<file path="src/rtl/bus_source_arbiter.sv">
// Registered bus-source arbiter: picks one drive request per cycle and registers the mux select.
// It also provides a hold/lock handshake and counts multi-driver conflicts. Define BUS_ARB_ROUND_ROBIN_EN for rotating priority.
module bus_source_arbiter #(
   parameter int NUM_SRC     = 24,
   parameter int SEL_W       = 5,
   parameter int DEFAULT_SEL = 0,
   parameter int CNT_W       = 8
) (
   input  logic               clk,
   input  logic               clr_n,
   input  logic [NUM_SRC-1:0] src_out,
   input  logic               hold,
   input  logic               cnt_clr,
   output logic [SEL_W-1:0]   sel,
   output logic               sel_valid,
   output logic               conflict,
   output logic [CNT_W-1:0]   conflict_cnt
);

   if (NUM_SRC < 2 || NUM_SRC > 32) begin : g_bad_num_src
      $error("bus_source_arbiter: NUM_SRC must be 2..32");
   end
   if (SEL_W < $clog2(NUM_SRC)) begin : g_bad_sel_w
      $error("bus_source_arbiter: SEL_W too narrow for NUM_SRC");
   end
   if (DEFAULT_SEL < 0 || DEFAULT_SEL >= NUM_SRC) begin : g_bad_default
      $error("bus_source_arbiter: DEFAULT_SEL must name a real source");
   end

   logic [SEL_W-1:0] sel_q, sel_d;
   logic             sel_valid_q, sel_valid_d;
   logic             conflict_q, conflict_d;
   logic [CNT_W-1:0] cnt_q, cnt_d;
   logic [SEL_W-1:0] win;
   logic             found;
   logic             hold_act;

`ifdef BUS_ARB_ROUND_ROBIN_EN
   logic [SEL_W-1:0] rr_ptr_q, rr_ptr_d;

   // Rotating search starting at rr_ptr; first hit wins.
   always_comb begin
      int idx;
      win   = '0;
      found = 1'b0;
      for (int k = 0; k < NUM_SRC; k++) begin
         idx = int'(rr_ptr_q) + k;
         if (idx >= NUM_SRC) idx = idx - NUM_SRC;
         if (!found && src_out[idx]) begin
            found = 1'b1;
            win   = SEL_W'(idx);
         end
      end
   end

   always_comb begin
      rr_ptr_d = rr_ptr_q;
      if (!hold_act && found)
         rr_ptr_d = (win == SEL_W'(NUM_SRC - 1)) ? '0 : win + 1'b1;
   end

   always_ff @(posedge clk or negedge clr_n) begin
      if (!clr_n) rr_ptr_q <= '0;
      else        rr_ptr_q <= rr_ptr_d;
   end
`else
   // Descending scan so the lowest set index is the last one written.
   always_comb begin
      win   = '0;
      found = |src_out;
      for (int i = NUM_SRC - 1; i >= 0; i--) begin
         if (src_out[i]) win = SEL_W'(i);
      end
   end
`endif

   always_comb begin
      hold_act    = hold & sel_valid_q;
      sel_d       = sel_q;
      sel_valid_d = sel_valid_q;
      if (!hold_act) begin
         sel_valid_d = found;
         if (found) sel_d = win;
      end
      // Clearing the lowest set bit leaves something only if two or more were set.
      conflict_d = |(src_out & (src_out - NUM_SRC'(1)));
      cnt_d      = cnt_q;
      if (cnt_clr)                    cnt_d = '0;
      else if (conflict_d && ~&cnt_q) cnt_d = cnt_q + 1'b1;
   end

   always_ff @(posedge clk or negedge clr_n) begin
      if (!clr_n) begin
         sel_q       <= SEL_W'(DEFAULT_SEL);
         sel_valid_q <= 1'b0;
         conflict_q  <= 1'b0;
         cnt_q       <= '0;
      end else begin
         sel_q       <= sel_d;
         sel_valid_q <= sel_valid_d;
         conflict_q  <= conflict_d;
         cnt_q       <= cnt_d;
      end
   end

   assign sel          = sel_q;
   assign sel_valid    = sel_valid_q;
   assign conflict     = conflict_q;
   assign conflict_cnt = cnt_q;

endmodule
</file>
<file path="config.mk">
export PLATFORM = ihp-sg13g2
export DESIGN_NAME = bus_source_arbiter
export DESIGN_NICKNAME = d
export VERILOG_FILES = /design/src/rtl/bus_source_arbiter.sv
export SDC_FILE = /design/constraint.sdc
export NUM_CORES = 1
export LEC_CHECK = 0
export BUFFER_PORTS_ARGS = -buffer_cell sg13g2_buf_4
export CAP_MARGIN = 20
export CORE_MARGIN = 18
export CORE_UTILIZATION = 50
export CTS_BUF_LIST = sg13g2_buf_8 sg13g2_buf_16
export DETAILED_ROUTE_END_ITERATION = 10
export PLACE_DENSITY = 0.78
export SKIP_LAST_GASP = 1
export SYNTH_ARGS = -nofsm -noshare
export SYNTH_HDL_FRONTEND = slang
export SYNTH_SLANG_ARGS = --single-unit
</file>
<file path="constraint.sdc">
create_clock -name clk -period 1.8 [get_ports clk]
set_input_delay 0.18 -clock clk [delete_from_list [all_inputs] [get_ports clk]]
set_output_delay 0.18 -clock clk [all_outputs]
set_load 0.02 [all_outputs]
</file>
==> Word-level counts from Yosys, hierarchy flattened <==
Cells that the tools add are included.
{ "totals": {"word_cells": 42, "register_bits": 15, "out_inout_bits": 15} }
{ "classes": {"n_reduce_logical": 7, "n_addsub": 2, "n_mux": 26, "n_bitwise": 3} }
{ "ops": {"columns": ["op", "n"], "rows": [
  ["$mux W5", 24],
  ["$reduce_or A24 Y1", 2],
  ["$and A24 B24 Y24", 1],
  ["$sub A24 B1 Y24 const B", 1],
  ["$mux W8", 2],
  ["$add A8 B1 Y8 const B", 1],
  ["$reduce_and A8 Y1", 1],
  ["$reduce_and A2 Y1", 1],
  ["$reduce_bool A2 Y1", 1],
  ["$and A1 B1 Y1", 1],
  ["$logic_and A1 B1 Y1", 1],
  ["$logic_not A1 Y1", 1],
  ["$not A1 Y1", 1]
]} }

==> Logic depth before layout (Yosys ltp) <==
Gate-level depths: netlist (run 1).
{ "depth": {"word_depth": 24, "mapped_depth": 8, "depth_no_buf": 7} }

==> Worst setup path before layout (run 1) <==
No wires, ideal clock.
{ "synth_timing": {"kind": "input port to flip-flop", "start": "in src_out[7]", "end": "reg cnt_q[0], in the netlist conflict_cnt[0]", "path_stages": 8, "slack_ps": 299, "t_required_ps": 1678, "path_buffers": 1, "arrival_ps": 1379, "setup_time_ps": 122, "cell_sequence": "nor4_2 > nand4_1 > buf_4 > o21ai_1 > o21ai_1 > or4_1 > o21ai_1 > mux2_1"} }
{ "synth_via": {"elab_chain_len": 5} }
{ "synth_rtl": {"columns": ["element", "line_no", "rtl"], "rows": [
  ["start, declared", "11", "input logic [NUM_SRC-1:0] src_out,"],
  ["$sub A24 B1 Y24", "86", "conflict_d = |(src_out & (src_out - NUM_SRC'(1)));"],
  ["$and A24 B24 Y24 (*)", "86", null],
  ["$reduce_or A24 Y1 (*)", "86", null],
  ["$logic_and A1 B1 Y1 (*)", "89", "else if (conflict_d && ~&cnt_q) cnt_d = cnt_q + 1'b1;"],
  ["$reduce_bool A2 Y1 (no source line) (*)", null, null],
  ["end signal, assigned", "102", "cnt_q <= cnt_d;"],
  ["end, declared", "33", "logic [CNT_W-1:0] cnt_q, cnt_d;"]
]} }
Mark *: on every way between the ends. The rest lies on a longest branch, timed or not.
A chain may end at the register's enable or synchronous reset.

==> Worst setup path after layout (run 1) <==
{ "layout_timing": {"start": "in src_out[3]", "end": "reg cnt_q[5], in the netlist conflict_cnt[5]"} }
{ "layout_via": {"elab_chain_len": 5} }
{ "layout_rtl": {"columns": ["element", "line_no", "rtl"], "rows": [
  ["$sub A24 B1 Y24", "86", null],
  ["$and A24 B24 Y24 (*)", "86", null],
  ["$reduce_or A24 Y1 (*)", "86", null],
  ["named net conflict_d", "32", "logic conflict_q, conflict_d;"],
  ["$logic_and A1 B1 Y1 (*)", "89", null],
  ["$reduce_bool A2 Y1 (no source line) (*)", null, null]
]} }
Mark *: on every way through the listed nets, which the timed path passes. The rest lies on a longest branch.

==> flow_metrics.py, run 1 <==
metrics = {
    "status": {
        "outcome": "completed",
    },
    "floorplanning": {
        "die_area_um2": 10500,
        "die_h_um": 103,
        "start_util_pct": 52.2,
        "ios": 43,
        "n_tap_cell": 0,
        "coreArea_um2": 4260,
        "die_w_um": 103,
        "num_rows": 17,
    },
    "cts": {
        "cts_tree": "built",
        "clockRootBuffer": "buf_8",
        "cts.clk_slew.worst_paths_ps": 20,
        "numCtsBuffers": 5,
        "clk_latency_ps": 140,
        "clkSinkCount": 15,
        "cts_resized": 0,
        "cts.hold.buffers_added": 0,
        "htreeDepth": 2,
        "clock_path_buffers": 2,
    },
    "critical_path": {
        "cp_top_family": "simple AND/OR/NAND/NOR gates",
        "crit_end": "conflict_cnt[5]",
        "crit_buf_inv": 3,
        "slowest_delay_ps": 280,
        "required_ps": 1790,
        "crit_type": "in -> reg",
        "worst_setup_path_end_kind": "flop",
        "worstRegToRegCells": 6,
        "worstReg2RegEnd": "conflict_cnt[3]",
        "startpoint": "src_out[3]",
        "critical_path.max_fanout": 6,
        "start_kind": "primary input",
        "cp_num_cells": 10,
        "reg2reg_slack_ps": 680,
        "worstPathCellList": "buf_4 > nor4_2 > nand4_1 > buf_2 > buf_1 > nor4_1 > nor3_1 > nor2_1 > nand2_2 > a221oi_1",
        "cp.arrival_ps": 1560,
        "timing.rr.start": "conflict_cnt[1]",
        "crit_path_top_delay_cell": "nor4_2",
    },
    "yosys": {
        "synthCells": 173,
        "ys_warn_count": 1,
        "synth_fp_nets": 201,
        "synthDistinctLibCells": 25,
        "synth_top_cell_by_area": "dfrbpq_1",
        "synth_top_area_share_pct": 33.1,
        "seq_area_frac_synth_pct": 33.1,
        "ys_ff_latch": 15,
        "synth.area.top_cells": "dfrbpq_1 (33%), a21oi_1 (9.4%), o21ai_1 (8.2%)",
        "syn_avg_cell_area_um2": 12.8,
        "ys.flop_type": "dfrbpq_1",
        "netlist_area_um2": 2220,
    },
    "power_and_ir_drop": {
        "ir_worst_vdd_mv": 1.05,
        "power.density_nw_per_um2": 297,
        "p_leak_nw": 97.1,
        "total_power_mw": 0.892,
    },
    "global_route": {
        "first_global_vias": 1443,
        "grt_overflow": 0,
        "grt_use_metal2_pct": 18.5,
        "grt_max_degree": 9,
        "grt_util_metal4_pct": 0.326,
        "track_usage_pct": 7.30,
        "grt_util_metal3_pct": 11.4,
        "top_usage_layer": "Metal2",
        "grt_pass1_wl_mm": 8.50,
        "antenna_found_initial": 0,
    },
    "sta": {
        "setup_viol": 0,
        "rsz0062_at_grt": "no",
        "timing.fmax_mhz": 639,
        "min_period_over_period_pct": 87.0,
        "relSlewSlack_pct": 88.9,
        "finalWorstSetupSlack_ps": 235,
        "tightestPinTransition_ps": 279,
        "slew_violations": 0,
        "hold_viol": 0,
        "fin_crit_ps": 1570,
        "drv_fanout": 0,
        "tns_ps": 0,
        "fin_skew_ps": 2.18,
    },
    "drt": {
        "post_drt_wl_per_cell_um": 22.8,
        "vias": 1427,
        "drc": 0,
        "postRouteAntennaNets": 0,
        "drt_first_iter_violations": 134,
        "wl_mm": 5.21,
        "viasPerCell": 6.23,
        "firstDrtPassIters": 4,
    },
    "placement": {
        "portBuffers": 42,
        "placed_area_um2": 2860,
        "dpl_worst_slack_ps": 81.6,
        "routabilityCongestion": 0.539,
        "hpwlAfterDp_mm": 4.29,
    },
    "finish": {
        "diodes": 0,
        "fin_area_um2": 3010,
        "drive_gt1_share_pct": 23.1,
        "area_delta_synth_final_pct": 35.3,
        "nets": 258,
    },
    "min_path": {
        "hold_class": "in -> reg",
        "hold_path_depth": 2,
    },
    "run": {
        "cap_violations": 0,
    },
}
## placed cells by master, fill, tap and decap left out, drive strengths merged
| cell type | synthesis | routed |
|---|---|---|
| buf | 2 | 57 |
| nor2 | 23 | 23 |
| a21oi | 23 | 23 |
| o21ai | 20 | 20 |
| inv | 14 | 15 |
| dfrbpq | 15 | 15 |
| nand2 | 14 | 14 |
| or2 | 9 | 9 |
| nor3 | 7 | 7 |
| nor2b | 7 | 7 |
| nor4 | 7 | 7 |
| mux2 | 6 | 6 |
| nand4 | 5 | 5 |
| and2 | 5 | 5 |
| nand3 | 4 | 4 |
| a221oi | 4 | 4 |
| a22oi | 3 | 3 |
| a21o | 1 | 1 |
| and4 | 1 | 1 |
| nand2b | 1 | 1 |
| or4 | 1 | 1 |
| and3 | 1 | 1 |
## power breakdown
group | switching, mW | internal, mW
Combinational | 0.0640 | 0.0625
Sequential | 0.00716 | 0.458
Clock | 0.0952 | 0.205
Total | 0.166 | 0.726
## stage by stage
step / util (%) / instances / hold slack (ps)
after floorplan: - / 173 / 262
after global placement: 67.2 / 220 / 276
after detailed placement: 67.2 / 220 / 284
after CTS: 70.1 / 226 / 182
after global routing: 70.7 / 229 / 186
final: 70.7 / 229 / 190
## timing repair
action                                 in CTS  in global routing
endpoints found under the hold margin       0                  0
setup endpoints to repair                   0                  3
setup buffers                               0                  3
## cells by family (layout without fill, tap and decap cells)
group | after synthesis | after routing | synth area share [%]
AOI/OAI and AO/OA | 51 | 51 | 22.2
buffers and inverters | 16 | 72 | 4.41
DFF | 15 | 15 | 33.1
muxes | 6 | 6 | 4.90
and+or+nand+nor | 85 | 85 | 35.4
## cell type report
type                    instances  area, µm²
clock buffers                   5        118
clock inverters                 1       5.44
fillers                       222       1250
inverters                      14       76.2
multi-input cells             142       1390
flip-flops and latches         15        735
repair buffers                 52        684
## worst min-delay path by stage
stage	start	end	slack, ps
after detailed placement	sel[4]	sel[4]	280
after global placement	sel[4]	sel[4]	280
after CTS	cnt_clr	conflict_cnt[7]	180
final	cnt_clr	conflict_cnt[7]	190
after global routing	cnt_clr	conflict_cnt[7]	190
after floorplan	src_out[0]	sel[0]	260
## synth_stat cells (3+ instances only)
master and number:
mux2_1 6, inv_1 14, nand2_1 13, dfrbpq_1 15
a221oi_1 4, nand3_1 4, nor4_1 3, a22oi_1 3
and2_1 5, or2_1 9, nand4_1 5, nor3_1 7
o21ai_1 20, a21oi_1 23, nor4_2 4, nor2_1 23
nor2b_1 7
## worst reg2reg max path: stages, from the launching register on
cell,delay [ps]
dfrbpq_1,240
and4_1,190
and2_1,150
nand2b_1,140
nand4_1,80
a21oi_1,50
mux2_1,150
## flip-flops by register name, indices dropped and copies added, names as in the netlist
register / count
conflict: 1
conflict_cnt: 8
sel_valid: 1
sel: 5
## routing by layer
| metal | wire length (µm) | part of all wire [%] | up-vias |
|---|---|---|---|
| Metal1 | - | - | 741 |
| Metal5 | 0 | 0 | - |
| Metal2 | 2540 | 49 | 634 |
| Metal4 | 294 | 5.6 | 0 |
| Metal3 | 2380 | 46 | 52 |
Power figures use the tool's default switching activity.
==> inputs of run 2 (changes only) <==
--- a/config.mk
+++ b/config.mk
@@ -5,13 +5,14 @@
 export SDC_FILE = /design/constraint.sdc
 export NUM_CORES = 1
 export LEC_CHECK = 0
+export ABC_AREA = 1
 export BUFFER_PORTS_ARGS = -buffer_cell sg13g2_buf_4
 export CAP_MARGIN = 20
 export CORE_MARGIN = 18
 export CORE_UTILIZATION = 50
 export CTS_BUF_LIST = sg13g2_buf_8 sg13g2_buf_16
 export DETAILED_ROUTE_END_ITERATION = 10
-export PLACE_DENSITY = 0.78
+export PLACE_DENSITY = 0.79
 export SKIP_LAST_GASP = 1
 export SYNTH_ARGS = -nofsm -noshare
 export SYNTH_HDL_FRONTEND = slang
==> flow_metrics.py, run 2 <==
metrics = {
    "critical_path": {
        "cp.arrival_ps": 1610,
        "timing.rr.start": "conflict_cnt[0]",
        "crit_path_top_delay_cell": "nand3_1",
        "required_ps": 1810,
        "worst_setup_path_end_kind": "flop",
        "reg2reg_slack_ps": 600,
        "crit_type": "in -> reg",
        "worstReg2RegEnd": "conflict_cnt[5]",
        "slowest_delay_ps": 160,
        "cp_top_family": "simple AND/OR/NAND/NOR gates",
        "critical_path.max_fanout": 5,
        "worstPathCellList": "buf_4 > nor2_1 > nand2_2 > nor2_2 > nand2_2 > nor2_2 > inv_1 > o21ai_1 > nand4_1 > nor2_1 > nand3_1 > nand2_2 > nor2_1 > nand2_1 > nor2b_1",
        "crit_buf_inv": 2,
        "start_kind": "primary input",
        "worstRegToRegCells": 11,
    },
    "cts": {
        "clockRootBuffer": "buf_8",
        "cts.hold.buffers_added": 0,
        "cts.clk_slew.worst_paths_ps": 20,
        "numCtsBuffers": 5,
        "clock_path_buffers": 2,
        "htreeDepth": 2,
        "cts_tree": "built",
        "clkSinkCount": 15,
        "clk_latency_ps": 130,
    },
    "sta": {
        "fin_skew_ps": 1.22,
        "timing.fmax_mhz": 626,
        "slew_violations": 0,
        "setup_viol": 0,
        "relSlewSlack_pct": 90.7,
        "tns_ps": 0,
        "rsz0062_at_grt": "no",
        "drv_fanout": 0,
        "fin_crit_ps": 1600,
        "min_period_over_period_pct": 88.8,
        "hold_viol": 0,
        "tightestPinTransition_ps": 233,
    },
    "finish": {
        "nets": 265,
        "layout_common_cells": "nand2_1 (52), buf_4 (42), inv_1 (34)",
        "diodes": 0,
        "largest_reg_flops": 8,
        "fillerInstances": 198,
        "drive_gt1_share_pct": 27.1,
        "instances_no_fill": 236,
        "final_common_cell": "nand2_1",
        "area_delta_synth_final_pct": 36.9,
    },
    "power_and_ir_drop": {
        "pwr-share-comb_pct": 14.0,
        "switchingPower_mw": 0.161,
        "p_int_mw": 0.726,
        "ir_worst_vdd_mv": 5.84,
        "swShare_pct": 18.2,
        "p_leak_nw": 82.7,
        "seqPwrFrac_pct": 52.5,
        "pwr-share-clk_pct": 33.5,
        "power.density_nw_per_um2": 312,
    },
    "yosys": {
        "syn_avg_cell_area_um2": 11.3,
        "netlist_area_um2": 2080,
        "synthCells": 184,
        "ys_ff_latch": 15,
        "seq_area_frac_synth_pct": 35.4,
        "yosysMostFrequentCell": "nand2_1",
        "synth_commonest_cells": "nand2_1 (53), inv_1 (33), o21ai_1 (16), dfrbpq_1 (15), nor2_1 (14)",
        "synth_fp_nets": 212,
        "ys_warn_count": 1,
        "ys.flop_type": "dfrbpq_1",
        "synth_top_cell_by_area": "dfrbpq_1",
        "synth.area.top_cells": "dfrbpq_1 (35%), nand2_1 (19%), inv_1 (8.7%)",
        "synth_top_area_share_pct": 35.4,
        "synthDistinctLibCells": 19,
    },
    "global_route": {
        "grt_pass1_wl_mm": 7.32,
        "grt_max_degree": 9,
        "antenna_found_initial": 0,
        "first_global_vias": 1316,
        "track_usage_pct": 6.57,
        "grt_overflow": 0,
    },
    "placement": {
        "numPlacedInstances": 230,
        "routabilityCongestion": 0.485,
        "hpwlAfterDp_mm": 3.88,
        "portBuffers": 42,
    },
    "min_path": {
        "hold_path_startpoint": "cnt_clr",
        "hold_class": "in -> reg",
        "worstHoldEndpoint": "conflict_cnt[7]",
        "hold_path_depth": 2,
    },
    "drt": {
        "post_drt_wl_per_cell_um": 18.6,
        "drc": 0,
        "viasPerCell": 5.31,
        "firstDrtPassIters": 4,
        "wl_mm": 4.40,
        "vias": 1252,
        "drt_first_iter_violations": 47,
        "postRouteAntennaNets": 0,
    },
    "floorplanning": {
        "ios": 43,
        "coreArea_um2": 3860,
        "die_area_um2": 10100,
        "num_rows": 16,
        "start_util_pct": 53.8,
        "die_w_um": 100,
        "n_tap_cell": 0,
        "die_h_um": 100,
    },
    "run": {
        "cap_violations": 0,
    },
    "status": {
        "outcome": "completed",
    },
}
## run 2: worst max-delay path by stage
stage / from / cells after the start / slack (ps) / endpoint
6_report: src_out[7] / 15 / 200 / conflict_cnt[5]
5_1_grt: src_out[7] / 15 / 20 / conflict_cnt[5]
4_1_cts: src_out[7] / 17 / 190 / conflict_cnt[4]
3_5_place_dp: src_out[7] / 17 / 50 / conflict_cnt[4]
3_3_place_gp: src_out[7] / 17 / 120 / conflict_cnt[4]
2_1_floorplan: src_out[0] / 15 / 280 / conflict_cnt[3]
## run 2: routing by layer
metal	track usage, %	part of all wire, %	vias to the layer above	routed length [µm]
Metal1	-	-	697	-
Metal2	16.1	56	545	2460
Metal3	10.7	43	10	1910
Metal4	0.148	0.84	0	37
Metal5	0	0	-	0
## run 2: kinds of logic after synthesis
kind of cell           Yosys count  synth area share [%]
AOI/OAI and AO/OA               24                  10.8
buffers and inverters           38                  10.6
DFF                             15                  35.4
and+or+nand+nor                107                  43.3
## run 2: what timing repair did
action | 4_1_cts | 5_1_grt
setup buffers | 0 | 0
setup endpoints to repair | 0 | 2
resized for setup | 0 | 1
## run 2: stage by stage
stage | instance area (µm²) | total power [mW] | worst slack, ps | hold WS, ps | utilization (%)
6_report | 2840 | 0.887 | 201 | 208 | 73.6
5_1_grt | 2840 | 0.922 | 15.1 | 204 | 73.6
4_1_cts | 2840 | 0.892 | 194 | 204 | 73.5
3_5_place_dp | 2710 | 0.592 | 50.7 | 297 | 70.3
3_3_place_gp | 2710 | 0.589 | 123 | 294 | 70.3
2_1_floorplan | 2080 | 0.521 | 284 | 233 | -
## run 2: power by group through the flow
| stage | Sequential, mW | Combinational, mW | Clock, mW |
|---|---|---|---|
| final | 0.465 | 0.124 | 0.297 |
| after global routing | 0.466 | 0.138 | 0.319 |
| after CTS | 0.465 | 0.124 | 0.302 |
| after detailed placement | 0.468 | 0.124 | 0 |
| after global placement | 0.468 | 0.121 | 0 |
| after floorplan | 0.474 | 0.0467 | 0 |
## run 2: cell type report
cell class	count	area, µm²	area share [%]
clock inverter	1	5.44	0.192
sequential	15	735	25.9
timing repair buffer	46	639	22.5
inverter	38	220	7.73
multi-input combinational	131	1120	39.6
clock buffer	5	118	4.15
## run 2: worst reg2reg max path, delay by kind of cell, from the launching register on
| kind | cells | stage delay [ps] |
|---|---|---|
| and+or+nand+nor | 9 | 780 |
| DFF | 1 | 210 |
| buffers and inverters | 2 | 90 |
==> inputs of run 3 (changes only) <==
--- a/config.mk
+++ b/config.mk
@@ -9,10 +9,10 @@
 export BUFFER_PORTS_ARGS = -buffer_cell sg13g2_buf_4
 export CAP_MARGIN = 20
 export CORE_MARGIN = 18
-export CORE_UTILIZATION = 50
+export CORE_UTILIZATION = 47
 export CTS_BUF_LIST = sg13g2_buf_8 sg13g2_buf_16
 export DETAILED_ROUTE_END_ITERATION = 10
-export PLACE_DENSITY = 0.79
+export PLACE_DENSITY = 0.77
 export SKIP_LAST_GASP = 1
 export SYNTH_ARGS = -nofsm -noshare
 export SYNTH_HDL_FRONTEND = slang
==> constraint.sdc (replaced) <==
create_clock -name clk -period 1.43 [get_ports clk]
set_input_delay 0.143 -clock clk [delete_from_list [all_inputs] [get_ports clk]]
set_output_delay 0.143 -clock clk [all_outputs]
set_load 0.02 [all_outputs]
==> flow_metrics.py, run 3 (synthesis results as in run 2) <==
metrics = {
    "power_and_ir_drop": {
        "seqPwrFrac_pct": 50.1,
        "p_leak_nw": 77.9,
        "swShare_pct": 19.3,
        "total_power_mw": 1.17,
        "p_int_mw": 0.946,
        "pwr-share-comb_pct": 18.0,
        "pwr-share-clk_pct": 32.0,
        "ir_worst_vdd_mv": 2.93,
        "switchingPower_mw": 0.226,
        "power.density_nw_per_um2": 336,
    },
    "drt": {
        "drt-metal2-wl_mm": 3.52,
        "firstDrtPassIters": 4,
        "postRouteAntennaNets": 0,
        "dr_wl_metal4_um": 618,
        "drc": 0,
        "drt_first_iter_violations": 139,
        "dr_wl_metal3_mm": 2.25,
        "viasPerCell": 5.44,
        "wl_mm": 6.39,
        "post_drt_wl_per_cell_um": 21.3,
        "vias": 1633,
    },
    "global_route": {
        "grt_max_degree": 9,
        "first_global_vias": 1649,
        "track_usage_pct": 9.20,
        "antenna_found_initial": 0,
        "grt_pass1_wl_mm": 10.6,
        "grt_overflow": 0,
    },
    "sta": {
        "timing.fmax_mhz": 595,
        "slew_violations": 0,
        "finalWorstSetupSlack_ps": -252,
        "hold-worst-slack_ps": 180,
        "setup_viol": 8,
        "relSlewSlack_pct": 90.7,
        "tightestPinTransition_ps": 234,
        "rsz0062_at_grt": "yes",
        "fin_crit_ps": 1680,
        "tns_ps": -1760,
        "fin_skew_ps": 2.49,
        "min_period_over_period_pct": 118,
        "hold_viol": 0,
        "drv_fanout": 0,
    },
    "critical_path": {
        "crit_top_cell": "nand4_1",
        "timing.rr.start": "conflict_cnt[0]",
        "cp_num_cells": 14,
        "cp.arrival_ps": 1690,
        "required_ps": 1440,
        "worstPathCellList": "buf_16 > inv_8 > nand4_1 > nor2_2 > buf_1 > nand4_1 > o21ai_1 > nand4_1 > nor2_1 > nand3_1 > buf_2 > nand2_2 > o21ai_1 > a21oi_2",
        "worstRegToRegCells": 12,
        "crit_type": "in -> reg",
        "crit_path_top_delay_cell": "nand4_1",
        "slowest_delay_ps": 180,
        "critical_path.max_fanout": 3,
        "startpoint": "src_out[0]",
        "crit_buf_inv": 4,
        "cp_top_family": "simple AND/OR/NAND/NOR gates",
        "worst_setup_path_end_kind": "flop",
        "reg2reg_slack_ps": 70,
        "crit_end": "conflict_cnt[6]",
        "worstReg2RegEnd": "conflict_cnt[3]",
        "start_kind": "primary input",
    },
    "finish": {
        "final_common_cell": "buf_1",
        "layout_common_cells": "buf_1 (65), nand2_1 (50), buf_4 (40)",
        "drive_gt1_share_pct": 26.0,
        "nets": 329,
        "diodes": 0,
        "area_delta_synth_final_pct": 68.2,
        "largest_reg_flops": 8,
        "fillerInstances": 169,
        "fin_area_um2": 3490,
    },
    "floorplanning": {
        "num_rows": 17,
        "die_h_um": 102,
        "die_area_um2": 10500,
        "n_tap_cell": 0,
        "coreArea_um2": 4230,
        "ios": 43,
        "start_util_pct": 49.1,
        "die_w_um": 102,
    },
    "cts": {
        "numCtsBuffers": 5,
        "clkSinkCount": 15,
        "cts_tree": "built",
        "clockRootBuffer": "buf_8",
        "cts.clk_slew.worst_paths_ps": 20,
        "cts.hold.buffers_added": 0,
        "htreeDepth": 2,
        "clk_latency_ps": 140,
        "clock_path_buffers": 2,
    },
    "status": {
        "outcome": "finished, violations left",
        "violations": "negative setup slack",
    },
    "placement": {
        "placed_area_um2": 2960,
        "dpl_worst_slack_ps": -357,
        "portBuffers": 42,
        "hpwlAfterDp_mm": 4.30,
        "routabilityCongestion": 0.521,
    },
    "min_path": {
        "hold_class": "in -> reg",
        "hold_path_depth": 2,
    },
    "run": {
        "cap_violations": 0,
    },
}
[run 3: cell count changes in the layout (fill, tap and decap cells not counted), moves of 3 or more]
cell / before / now
nor2_1: 14 / 11
inv_8: 0 / 3
buf_16: 0 / 3
nor2_2: 5 / 8
buf_1: 4 / 65
[run 3: worst min-delay path by stage]
stage                      endpoint  slack [ps]    start
detailed placement           sel[3]         290   sel[3]
global placement             sel[0]         290   sel[0]
CTS                 conflict_cnt[7]         170  cnt_clr
finish              conflict_cnt[7]         180  cnt_clr
global route        conflict_cnt[7]         180  cnt_clr
floorplan           conflict_cnt[7]         200  cnt_clr
[run 3: what timing repair did]
| action | 4_1_cts | 5_1_grt |
|---|---|---|
| gates resized for setup | 11 | 11 |
| pin swaps | 10 | 14 |
| gates cloned | 0 | 0 |
| endpoints found under the setup margin | 8 | 12 |
| setup buffers | 46 | 6 |
[run 3: cell type report]
cell class                 instances  area (µm²)  share of cell area [%]
inverter                          38         254                    7.28
clock buffer                       5         118                    3.38
multi-input combinational        131        1170                    33.6
sequential                        15         735                    21.0
timing repair buffer             110        1210                    34.6
clock inverter                     1        5.44                   0.156
[run 3: metal layers]
layer / GRT usage, % / part of all wire (%) / vias to the layer above
Metal1: - / - / 829
Metal2: 26.8 / 55 / 712
Metal3: 11.4 / 35 / 92
Metal4: 0.882 / 9.7 / 0
Metal5: 0 / 0 / -
[run 3: per-stage QoR]
stage,utilization (%),instances
6_report,82.6,300
5_1_grt,82.6,300
2_1_floorplan,-,184
3_3_place_gp,70.1,261
4_1_cts,83.1,313
3_5_place_dp,70.1,261
[run 3: power by group through the flow]
stage	clock [mW]	sequential [mW]	combinational, mW
after global routing	0.396	0.587	0.233
final	0.374	0.586	0.211
after detailed placement	0	0.589	0.174
after global placement	0	0.589	0.168
after CTS	0.371	0.586	0.200
after floorplan	0	0.597	0.0597
